### config.mk
export PLATFORM = asap7
export DESIGN_NAME = fetch_queue_stage
export DESIGN_NICKNAME = d
export VERILOG_FILES = /design/src/rtl/fetch_queue_stage.sv
export SDC_FILE = /design/constraint.sdc
export NUM_CORES = 1
export LEC_CHECK = 0
export ABC_AREA = 1
export ABC_CLOCK_PERIOD_IN_PS = 1760
export BUFFER_PORTS_ARGS = -buffer_cell BUFx2_ASAP7_75t_R
export CAP_MARGIN = 20
export CORE_ASPECT_RATIO = 0.9
export CORE_MARGIN = 1
export CORE_UTILIZATION = 60
export CORNER = BC
export CTS_CLUSTER_SIZE = 40
export DETAILED_ROUTE_END_ITERATION = 8
export PLACE_DENSITY = 0.82
export SLEW_MARGIN = 20
export SYNTH_ARGS = -nofsm -noshare
export SYNTH_HDL_FRONTEND = slang
export SYNTH_SLANG_ARGS = --single-unit
### constraint.sdc
# times in ps, capacitances in fF
create_clock -name clk -period 1760 [get_ports clk]
set_clock_uncertainty 5 [all_clocks]
set_input_delay 352 -clock clk [delete_from_list [all_inputs] [get_ports clk]]
set_output_delay 352 -clock clk [all_outputs]
set_load 1 [all_outputs]
### src/rtl/fetch_queue_stage.sv
// Instruction-fetch stage: sequential imem requests feeding a DEPTH-entry in-order queue to decode.
// Build macro FETCH_QUEUE_STATS_EN adds the fetched_cnt / dropped_cnt statistics outputs.
module fetch_queue_stage #(
    parameter int unsigned       DEPTH    = 4,
    parameter int unsigned       ADDR_W   = 32,
    parameter logic [ADDR_W-1:0] RESET_PC = '0
) (
    input  logic              clk,
    input  logic              rst,
    output logic              imem_req,
    output logic [ADDR_W-1:0] imem_addr,
    input  logic              imem_rvalid,
    input  logic [31:0]       imem_rdata,
    input  logic              PCSrcD,
    input  logic              JalD,
    input  logic [ADDR_W-1:0] PCTargetD,
    input  logic              StallD,
    output logic              ValidD,
    output logic [31:0]       InstrD,
    output logic [ADDR_W-1:0] PCD,
    output logic [ADDR_W-1:0] PCPlus4D
`ifdef FETCH_QUEUE_STATS_EN
    ,
    output logic [31:0]       fetched_cnt,
    output logic [31:0]       dropped_cnt
`endif
);

    localparam int unsigned       PTR_W     = $clog2(DEPTH);
    localparam int unsigned       CNT_W     = PTR_W + 1;
    localparam int unsigned       OCC_W     = CNT_W + 1;
    localparam logic [OCC_W-1:0]  DEPTH_OCC = OCC_W'(DEPTH);
    localparam logic [ADDR_W-1:0] PC_STEP   = ADDR_W'(4);

    logic [ADDR_W-1:0] fetch_pc_q, fetch_pc_d;
    logic [ADDR_W-1:0] req_pc_q,   req_pc_d;
    logic [PTR_W-1:0]  rd_ptr_q,   rd_ptr_d;
    logic [PTR_W-1:0]  wr_ptr_q,   wr_ptr_d;
    logic [CNT_W-1:0]  count_q,    count_d;
    logic              pending_q,  pending_d;
    logic              discard_q,  discard_d;
    logic [31:0]       instr_q [DEPTH];
    logic [ADDR_W-1:0] pc_q    [DEPTH];

    logic              redirect, resp, push, pop, issue;
    logic [OCC_W-1:0]  occ_after;

    assign ValidD = (count_q != '0);

    // occ_after counts the entries that will exist once this cycle's push/pop land;
    // a new request is only issued when its response is guaranteed a free slot.
    always_comb begin
        redirect  = PCSrcD | JalD;
        resp      = imem_rvalid & pending_q;
        push      = resp & ~discard_q & ~redirect;
        pop       = ValidD & ~StallD & ~redirect;
        occ_after = {1'b0, count_q} + OCC_W'(push) - OCC_W'(pop);
        issue     = ~rst & (~pending_q | imem_rvalid) & (occ_after < DEPTH_OCC) & ~redirect;
    end

    // NOTE: every _d gets a default first so no path through this block can infer a latch.
    always_comb begin
        fetch_pc_d = fetch_pc_q;
        req_pc_d   = req_pc_q;
        rd_ptr_d   = rd_ptr_q;
        wr_ptr_d   = wr_ptr_q;
        count_d    = count_q;
        pending_d  = pending_q;
        discard_d  = discard_q;
        if (redirect) begin
            fetch_pc_d = PCTargetD;
            rd_ptr_d   = '0;
            wr_ptr_d   = '0;
            count_d    = '0;
            pending_d  = pending_q & ~imem_rvalid;
            discard_d  = pending_q & ~imem_rvalid;
        end else begin
            if (resp) begin
                pending_d = 1'b0;
                discard_d = 1'b0;
            end
            if (issue) begin
                fetch_pc_d = fetch_pc_q + PC_STEP;
                req_pc_d   = fetch_pc_q;
                pending_d  = 1'b1;
                discard_d  = 1'b0;
            end
            if (push) wr_ptr_d = wr_ptr_q + PTR_W'(1);
            if (pop)  rd_ptr_d = rd_ptr_q + PTR_W'(1);
            count_d = occ_after[CNT_W-1:0];
        end
    end

    // NOTE: the queue storage is reset too, so the head outputs read as zero out of reset.
    always_ff @(posedge clk or posedge rst) begin
        if (rst) begin
            fetch_pc_q <= RESET_PC;
            req_pc_q   <= RESET_PC;
            rd_ptr_q   <= '0;
            wr_ptr_q   <= '0;
            count_q    <= '0;
            pending_q  <= 1'b0;
            discard_q  <= 1'b0;
            for (int i = 0; i < int'(DEPTH); i++) begin
                instr_q[i] <= '0;
                pc_q[i]    <= '0;
            end
        end else begin
            fetch_pc_q <= fetch_pc_d;
            req_pc_q   <= req_pc_d;
            rd_ptr_q   <= rd_ptr_d;
            wr_ptr_q   <= wr_ptr_d;
            count_q    <= count_d;
            pending_q  <= pending_d;
            discard_q  <= discard_d;
            if (push) begin
                instr_q[wr_ptr_q] <= imem_rdata;
                pc_q[wr_ptr_q]    <= req_pc_q;
            end
        end
    end

    assign imem_req  = issue;
    assign imem_addr = fetch_pc_q;
    assign InstrD    = instr_q[rd_ptr_q];
    assign PCD       = pc_q[rd_ptr_q];
    assign PCPlus4D  = pc_q[rd_ptr_q] + PC_STEP;

`ifdef FETCH_QUEUE_STATS_EN
    logic [31:0] fetched_q, dropped_q, drop_inc;

    // A redirect drops every queued entry plus any response landing in the same cycle.
    always_comb begin
        drop_inc = redirect ? (32'(count_q) + 32'(resp)) : 32'(resp & discard_q);
    end

    always_ff @(posedge clk or posedge rst) begin
        if (rst) begin
            fetched_q <= '0;
            dropped_q <= '0;
        end else begin
            fetched_q <= fetched_q + 32'(push);
            dropped_q <= dropped_q + drop_inc;
        end
    end

    assign fetched_cnt = fetched_q;
    assign dropped_cnt = dropped_q;
`endif

endmodule
# --- After elaboration in Yosys (flattened, before gate mapping) ---
# Cells that the tools add are included.
op_classes:
  n_addsub: 6
  order_cmp: 4
  n_mux: 22
  n_bitwise: 19
  n_reduce_logical: 7
op_table:
  columns: ["op", "n"]
  rows:
  - ["$bwmux 128", 2]
  - ["$mux 32", 7]
  - ["$bmux 32 s2", 2]
  - ["$add 32x3->32 const B", 2]
  - ["$demux 32 s2", 1]
  - ["$and 1x1->1", 9]
  - ["$mux 2", 4]
  - ["$ge 3x3->1 const B", 2]
  - ["$not 1->1", 6]
  - ["$not 2->3", 2]
  - ["$reduce_bool 2->1", 3]
  - ["$reduce_bool 3->1", 2]
  - ["$mux 1", 5]
  - ["$add 2x1->2 const B", 2]
  - ["$add 3x1->4", 1]
  - ["$lt 4x3->1 const B", 1]
  - ["$sub 4x1->4", 1]
  - ["$lt 3x1->1 const B", 1]
  - ["$mux 3", 1]
  - ["$or 1x1->1", 2]
  - ["$reduce_and 2->1", 1]
  - ["$logic_and 1x1->1", 1]
totals:
  regBits: 329
  out_inout_bits: 130

# --- Logic depth before layout (Yosys ltp) ---
# Gate-level depths: netlist of the first run.
logic_depth:
  depth_word: 10
  depth_mapped: 16

# --- Least setup slack after synthesis of the first run ---
# Ideal clock, no wire load.
synth_timing:
  kind: "input to output"
  startpoint: "in rst"
  endpoint: "out imem_req"
  t_arrival_ps: 1303.9
  required_time_ps: 1403.0
  setup_slack_ps: 99.1
  stages: 7
  n_path_buf: 2
  cell_sequence: "INVx1 > OA211x2 > AND2x2 > INVx1 > NOR2x1 > BUFx3 > BUFx2"
synth_between:
  elab_chain_cells: 4
synth_lines:
  columns: ["element", "line", "source"]
  rows:
  - ["start: declaration", "9", "input logic rst,"]
  - ["$not 1->1", "58", "issue = ~rst & (~pending_q | imem_rvalid) & (occ_after < DEPTH_OCC) & ~redirect;"]
  - ["$and 1x1->1 (3 in series)", "58", null]
  - ["end: declaration", "10", "output logic imem_req,"]
# No other way between the ends.

# --- Worst setup path after layout of the first run ---
layout_timing:
  startpoint: "in PCSrcD"
  endpoint: "out imem_req"
layout_between:
  elab_chain_cells: 8
  elab_cells_between_ends: 9
  classes_between: "add/sub: 2; order compare: 1; bitwise: 6"
layout_lines:
  columns: ["element", "line", "source"]
  rows:
  - ["start: declaration", "14", "input logic PCSrcD,"]
  - ["$or 1x1->1 (*)", "53", "redirect = PCSrcD | JalD;"]
  - ["$not 1->1 (no line) (*)", null, null]
  - ["$and 1x1->1", "55", "push = resp & ~discard_q & ~redirect;"]
  - ["$add 3x1->4", "57", "occ_after = {1'b0, count_q} + OCC_W'(push) - OCC_W'(pop);"]
  - ["$sub 4x1->4", "57", null]
  - ["$lt 4x3->1", "58", null]
  - ["$and 1x1->1", "58", null]
  - ["$and 1x1->1 (*)", "58", null]
# Mark *: on every way between the ends. The rest lies on a longest branch, timed or not.

==> run summary, run 1 <==
Final Hold Vio Count - 0
Area growth syn-to-layout - 11.41%
Buffers on Ports - 199
Utilization after layout - 67.39%
RSZ-0062 raised after global routing - false
Number of rows created at floorplan - 74
Yosys warning count - 1
Period minus WS final - 1175 ps
Final clock period utilization by the worst path - 66.77%
Post-CTS repair timing setup buffer count - 0
Fraction of the yosys area taken by sequential cells - 46.27%
I/O pin count - 200
Post-synthesis cell count - 1868
Most used routing layer in global routing - M2
Die outline area - 538.1 um^2
Area taken by multi-input logic gates - 127.9 um^2
HP Class - reg -> reg
Clock H-tree levels - 1
Worst-Skew Late Latency - 67 ps
Initial standard-cell utilization of the core - 60.49%
Maximum count of clock buffers along a single path - 3
First-pass GRT wire length - 8869 um
Overall power - 0.7708 mW
Fin Setup TNS - 0 ps
Core area - 445.6 um^2
CP max FO - 65
Startpoint type of the worst setup path - input port
Per-cell routed wire length - 2.279 um
Slew at the pin closest to its max-slew limit - 227.5 ps
Antenna diodes - 0
Grt total ovfl - 0
Clock-pin transition on the worst setup and hold timing paths - 14 ps
Horizontal extent of the die - 24.34 um
Count of placed standard cells in the final layout, fillers left out - 2441
Leak - 160.6 nW
Final setup violating endpoints - 0
Via count - 18430
Share of layout cells above drive strength 1 - 20.45%
Max-cap violations - 0
Routability congestion estimate - 0.5571
Total half-perimeter wirelength after legalization and detailed placement - 3621 um
PwrDens - 2567 mW/mm^2
DIE HEIGHT - 22.11 um
Number of nets in the final layout - 2354
Number of clock sinks - 329
Total detailed-routing wirelength - 5563 um
Number of distinct library cell variants in the gate-level netlist after synthesis - 40
Final count of pins violating max slew - 0
Fraction of M3 tracks used by global routing - 25.24%
Average via count per standard cell - 7.551
PostCTS Resize Cnt - 0
Area occupied by registers - 124.7 um^2
CTS buffer count - 18
Global Route Usage Sum - 12.47%
CTS tree - built
Run status - finished clean
Synth top area cells - DFFASRHQNx1_ASAP7_75t_R 46%, AO21x1_ASAP7_75t_R 12%, NOR2x1_ASAP7_75t_R 7.9%
Library cell occupying the most area in the post-synthesis netlist - DFFASRHQNx1_ASAP7_75t_R
DRC Markers - 0
CP required - 1403 ps
Antenna-violating nets left - 0
Kind of capture point of the worst setup path - primary output
Worst ir drop on vdd - 1.682 mV
GR Layer Usage M4 - 2.525%
Hold-fix buffers, CTS - 0
Dpl cells - 2409
Cell at the root of the clock tree - BUFx8_ASAP7_75t_R
Slew HR - 28.90%
Vias in the first global route - 16900
DRT iter0 DRCs - 519
Start-to-end type of the worst setup path - in -> out
Share of the synthesized area in the top cell type - 46.27%
GR Layer Usage M2 - 31.83%
Total standard cell area after synthesis - 269.5 um^2
Count of state elements after synthesis - 329
Synthesized area divided by synthesized cell count - 0.1443 um^2
Length of the first detailed-routing pass in iterations - 4
Max Fclk - 850.9 MHz
Data arrival time of the critical path - 818 ps
Maximum number of pins on one net before global-route repair - 131
Fill count - 2265
state kept, by name, summed over array words and instances (netlist names):
| register | count |
|---|---|
| req_pc_q | 32 |
| wr_ptr_q | 2 |
| pc_q | 128 |
| pending_q | 1 |
| imem_addr | 32 |
| rd_ptr_q | 2 |
| count_q | 3 |
| discard_q | 1 |
| instr_q | 128 |
per-stage QoR:
stage                     instance area, um^2  setup WS [ps]  hold WS (ps)
final                                   300.3          584.8         34.06
after global routing                    300.3          569.0         34.83
after CTS                               299.6          601.0         33.92
after detailed placement                292.3          602.4         33.74
after global placement                  291.6          612.4         33.49
after floorplan                         283.9          99.10         32.24
cells in the mapped netlist, drive strengths merged:
cell type and n:
NAND2 191, NOR3 7, OR2 3, OAI21 135
AND2 32, OR3 3, NOR2 266, OA22 1
FA 1, TIEHI 1, AO21 366, AO22 2
AOI211 1, OAI22 14, DFFASRHQN 329, OA211 2
XOR2 24, AOI21 63, AND3 50, AND4 3
INV 96, BUF 150, OA21 109, NAND3 14
OR4 3, AOI22 1, AO221 1
where the power goes:
part           total, mW  internal (mW)  switching (mW)
sequential         0.321          0.285          0.0364
clock              0.206          0.109          0.0963
combinational      0.244          0.120           0.124
total              0.771          0.514           0.257
final timing paths:
kind / depth (start not counted) / endpoint / slack, ps / from
max: 15 / imem_req / 585 / PCSrcD
min in group asynchronous: 2 / instr_q[116]$_DFFE_PP0P_ / 293 / rst
min reg2reg: 1 / pc_q[0]$_DFFE_PP0P_ / 34 / pc_q[0]$_DFFE_PP0P_
max reg2reg: 5 / instr_q[27]$_DFFE_PP0P_ / 1264 / wr_ptr_q[1]$_DFFE_PP0P_
max in group asynchronous: 4 / imem_addr[18]$_DFFE_PP0P_ / 1285 / rst
min: 1 / pc_q[0]$_DFFE_PP0P_ / 34 / pc_q[0]$_DFFE_PP0P_
routing by layer:
metal / wire length (um) / share of wire, %
M5: 134 / 2.4
M2: 1951 / 35
M3: 2753 / 49
M7: 0 / 0
M4: 722 / 13
M6: 1 / 0.018
area by class of cell:
cell class                 count  area share (%)
multi-input combinational   1292           42.61
sequential                   329           41.53
timing repair buffer         217           5.705
tie                          329           4.792
clock buffer                  27           2.287
inverter                      96           1.476
tap                          148           1.437
clock inverter                 3          0.1651
critical path, stage by stage:
cell	delay, ps
BUFx2_ASAP7_75t_R	12
NOR2x2_ASAP7_75t_R	45
INVx2_ASAP7_75t_R	88
NOR2x1_ASAP7_75t_R	29
NAND2x2_ASAP7_75t_R	21
INVx1_ASAP7_75t_R	13
NOR2x1_ASAP7_75t_R	13
OAI21x1_ASAP7_75t_R	15
FAx1_ASAP7_75t_R	21
XOR2x2_ASAP7_75t_R	32
AND2x2_ASAP7_75t_R	18
INVx1_ASAP7_75t_R	13
NOR2x2_ASAP7_75t_R	9
BUFx3_ASAP7_75t_R	56
BUFx2_ASAP7_75t_R	31
cell families (layout without fill, tap and decap cells):
family / Yosys count / count (layout) / synth area share, %
DFF: 329 / 329 / 46.27
buffers and inverters: 246 / 343 / 6.334
adders and majority gates: 1 / 1 / 0.07573
and+or+nand+nor: 572 / 572 / 20.13
xor gates and xnor gates: 24 / 24 / 1.433
other: 1 / 329 / 0.01623
AOI/OAI and AO/OA: 695 / 695 / 25.74
placed cells by master, fill, tap and decap left out, drive strengths merged:
master	count
BUF	244
NAND2	191
OAI21	135
NOR3	7
AOI211	1
CKINVDC	1
AOI22	1
OR2	3
DFFASRHQN	329
INV	98
OA211	2
OA22	1
AND2	32
OA21	109
TIEHI	329
OR4	3
NAND3	14
AND4	3
XOR2	24
NOR2	266
FA	1
AO21	366
AOI21	63
AO22	2
AND3	50
AO221	1
OAI22	14
OR3	3
Power figures use the tool's default switching activity.
==> run 2: changes to the inputs <==
- ABC_AREA: 1 -> 0
- ABC_CLOCK_PERIOD_IN_PS: 1760 -> 1140
- clock period: 1760 -> 1140 ps (I/O delays scaled with it)
==> run 2 against run 1 <==
  * Clock power increased by 63%
  * Via count is 6.1% lower
  * Sequential power up 47%
  * Die area down 5.1%
  * First-iteration DRC count down 5.6%
  * Largest cell class is now registers
  * Largest power group unchanged
==> run summary, run 2 <==
Area taken by multi-input logic gates - 113.6 um^2
Horizontal extent of the die - 23.72 um
First-pass GRT wire length - 8160 um
Share of layout cells above drive strength 1 - 33.23%
Combinational family with the most area after synthesis - compound AO/OA/AOI/OAI gates
Post-synth ARST share - 100.0%
Routability congestion estimate - 0.5483
Clock H-tree levels - 1
Global Route Usage Sum - 12.11%
Worst path slowest cell - OR2x2_ASAP7_75t_R
Register-to-Register Setup Slack - 692 ps
Worst hold path startpoint - pc_q[85]$_DFFE_PP0P_
Worst hold slack - 33.46 ps
Fraction of the mapped netlist area in compound gates - 22.19%
Total length of routed M4 wires - 731 um
Worst ir drop on vdd - 2.526 mV
Most instantiated flip-flop cell in the synthesis netlist - DFFASRHQNx1_ASAP7_75t_R
Final clock period utilization by the worst path - 68.28%
Average via count per standard cell - 7.501
Worst-Skew Late Latency - 70 ps
Simple-gate share of the synthesized area - 19.28%
Post-synthesis cell count - 1731
Total standard cell area after synthesis - 254.7 um^2
CP required - 907 ps
Max Fclk - 1285 MHz
Synthesized area divided by synthesized cell count - 0.1471 um^2
Grt total ovfl - 0
Initial standard-cell utilization of the core - 60.49%
Max-cap violations - 0
DRT iter0 DRCs - 490
Buffers on Ports - 199
CP max FO - 38
Leak - 171.1 nW
Via count - 17310
PostCTS Resize Cnt - 0
Fraction of the yosys area taken by sequential cells - 48.98%
Cell at the root of the clock tree - BUFx8_ASAP7_75t_R
Final setup violating endpoints - 0
Die outline area - 510.9 um^2
CTS buffer count - 18
Worst-case hold path end point - pc_q[85]$_DFFE_PP0P_
Depth of the most critical reg-to-reg path - 8
Post-synthesis adder-cell area fraction - 0.08016%
Fin Setup TNS - 0 ps
Vias in the first global route - 15420
Start-to-end type of the worst setup path - in -> out
Core area - 421.0 um^2
Most used standard cell by instance count after synthesis - DFFASRHQNx1_ASAP7_75t_R
Synth top area cells - DFFASRHQNx1_ASAP7_75t_R 49%, NAND2x1_ASAP7_75t_R 9.9%, OA21x2_ASAP7_75t_R 8.3%
Slew at the pin closest to its max-slew limit - 251.0 ps
Most common library cells after synthesis - 329 x DFFASRHQNx1_ASAP7_75t_R, 289 x NAND2x1_ASAP7_75t_R, 208 x OA21x2_ASAP7_75t_R
Start of the worst register-to-register path - pending_q$_DFFE_PP0P_
Final count of pins violating max slew - 0
CTS tree - built
Total detailed-routing wirelength - 5206 um
DIE HEIGHT - 21.54 um
Kind of capture point of the worst setup path - primary output
Slowest cell delay on critical path - 51 ps
Hold-fix buffers, CTS - 0
Library cell occupying the most area in the post-synthesis netlist - DFFASRHQNx1_ASAP7_75t_R
Capture instance of the worst register-to-register path - instr_q[122]$_DFFE_PP0P_
Data arrival time of the critical path - 545 ps
Post-synthesis share of cell area spent on xor and xnor gates - 3.012%
Placement Setup Slack - 297.8 ps
PwrDens - 3869 mW/mm^2
I/O pin count - 200
Maximum number of pins on one net before global-route repair - 124
DRC Markers - 0
Antenna-violating nets left - 0
Number of nets in the final layout - 2223
Antenna diodes - 0
Family with the most delay on the worst path - simple AND/OR/NAND/NOR gates
Area growth syn-to-layout - 12.93%
Number of rows created at floorplan - 72
Fill count - 2113
Largest registers in the final layout - instr_q: 128 flops, pc_q: 128 flops
Hold Crit Depth - 1
HP Class - reg -> reg
Clock-pin transition on the worst setup and hold timing paths - 15 ps
Count of state elements after synthesis - 329
Commonest cells after routing, fill and taps aside - 329 x DFFASRHQNx1_ASAP7_75t_R, 329 x TIEHIx1_ASAP7_75t_R, 287 x NAND2x1_ASAP7_75t_R, 208 x OA21x2_ASAP7_75t_R, 199 x BUFx2_ASAP7_75t_R
Number of clock sinks - 329
Per-cell routed wire length - 2.256 um
Final Hold Vio Count - 0
Ordered list of cells on the worst path - BUFx2 > OR2x2 > OR3x1 > NOR2x1 > FAx1 > XNOR2x2 > XNOR2x2 > NAND2x1 > OR2x2 > INVx1 > BUFx2
Slew HR - 21.57%
Number of distinct library cell variants in the gate-level netlist after synthesis - 34
WL M2 - 1892 um
Total half-perimeter wirelength after legalization and detailed placement - 3409 um
Startpoint type of the worst setup path - input port
Period minus WS final - 778.4 ps
Share of the synthesized area in the top cell type - 48.98%
Length of the first detailed-routing pass in iterations - 4
Routed M3 length - 2443 um
Maximum count of clock buffers along a single path - 3
Area occupied by registers - 124.7 um^2
RSZ-0062 raised after global routing - false
Yosys warning count - 1
Crit path buf inv count - 3
Worst-case setup margin in the final layout - 361.6 ps
Post-CTS repair timing setup buffer count - 0
Run status - finished clean
-- run 2: per-layer routing --
| layer | part of all wire, % | global-route usage, % | vias up |
|---|---|---|---|
| M1 | - | - | 6206 |
| M2 | 36 | 31.76 | 9616 |
| M6 | 0 | 0 | 0 |
| M3 | 47 | 23.30 | 1364 |
| M5 | 2.7 | 1.874 | 0 |
| M7 | 0 | 0 | - |
| M4 | 14 | 3.029 | 126 |
-- run 2: final cells by class --
class,count,share of cell area [%]
sequential,329,43.37
multi-input combinational,1134,39.51
timing repair buffer,217,5.937
tie,329,5.004
clock buffer,26,2.423
inverter,123,1.911
tap,144,1.460
clock inverter,6,0.3904
-- run 2: report_power, final --
part           total [mW]  internal (mW)  switching (mW)
registers           0.471          0.421          0.0500
clock network       0.336          0.177           0.158
logic               0.306          0.171           0.136
total                1.11          0.769           0.344
-- run 2: cells by family after synthesis --
group	after synthesis
buffers and inverters	267
DFF	329
xor gates and xnor gates	47
AOI/OAI and AO/OA	530
adders and majority gates	1
and+or+nand+nor	556
other	1
-- run 2: worst max-delay path by stage --
stage | from | endpoint | slack, ps | cells after the start
final | PCSrcD | imem_req | 362 | 11
after global routing | PCSrcD | imem_req | 350 | 11
after CTS | PCSrcD | imem_req | 297 | 11
after detailed placement | PCSrcD | imem_req | 298 | 11
after global placement | PCSrcD | imem_req | 303 | 11
after floorplan | rst | imem_req | 184 | 5
-- run 2: through the flow --
stage | instances | utilization [%] | total power, mW | cell area, um^2
floorplan | 2059 | - | 0.7067 | 269.0
global placement | 2272 | 66.11 | 0.7828 | 278.3
detailed placement | 2272 | 66.11 | 0.7867 | 278.3
CTS | 2304 | 68.03 | 1.116 | 286.4
global route | 2308 | 68.32 | 1.145 | 287.6
finish | 2308 | 68.32 | 1.113 | 287.6
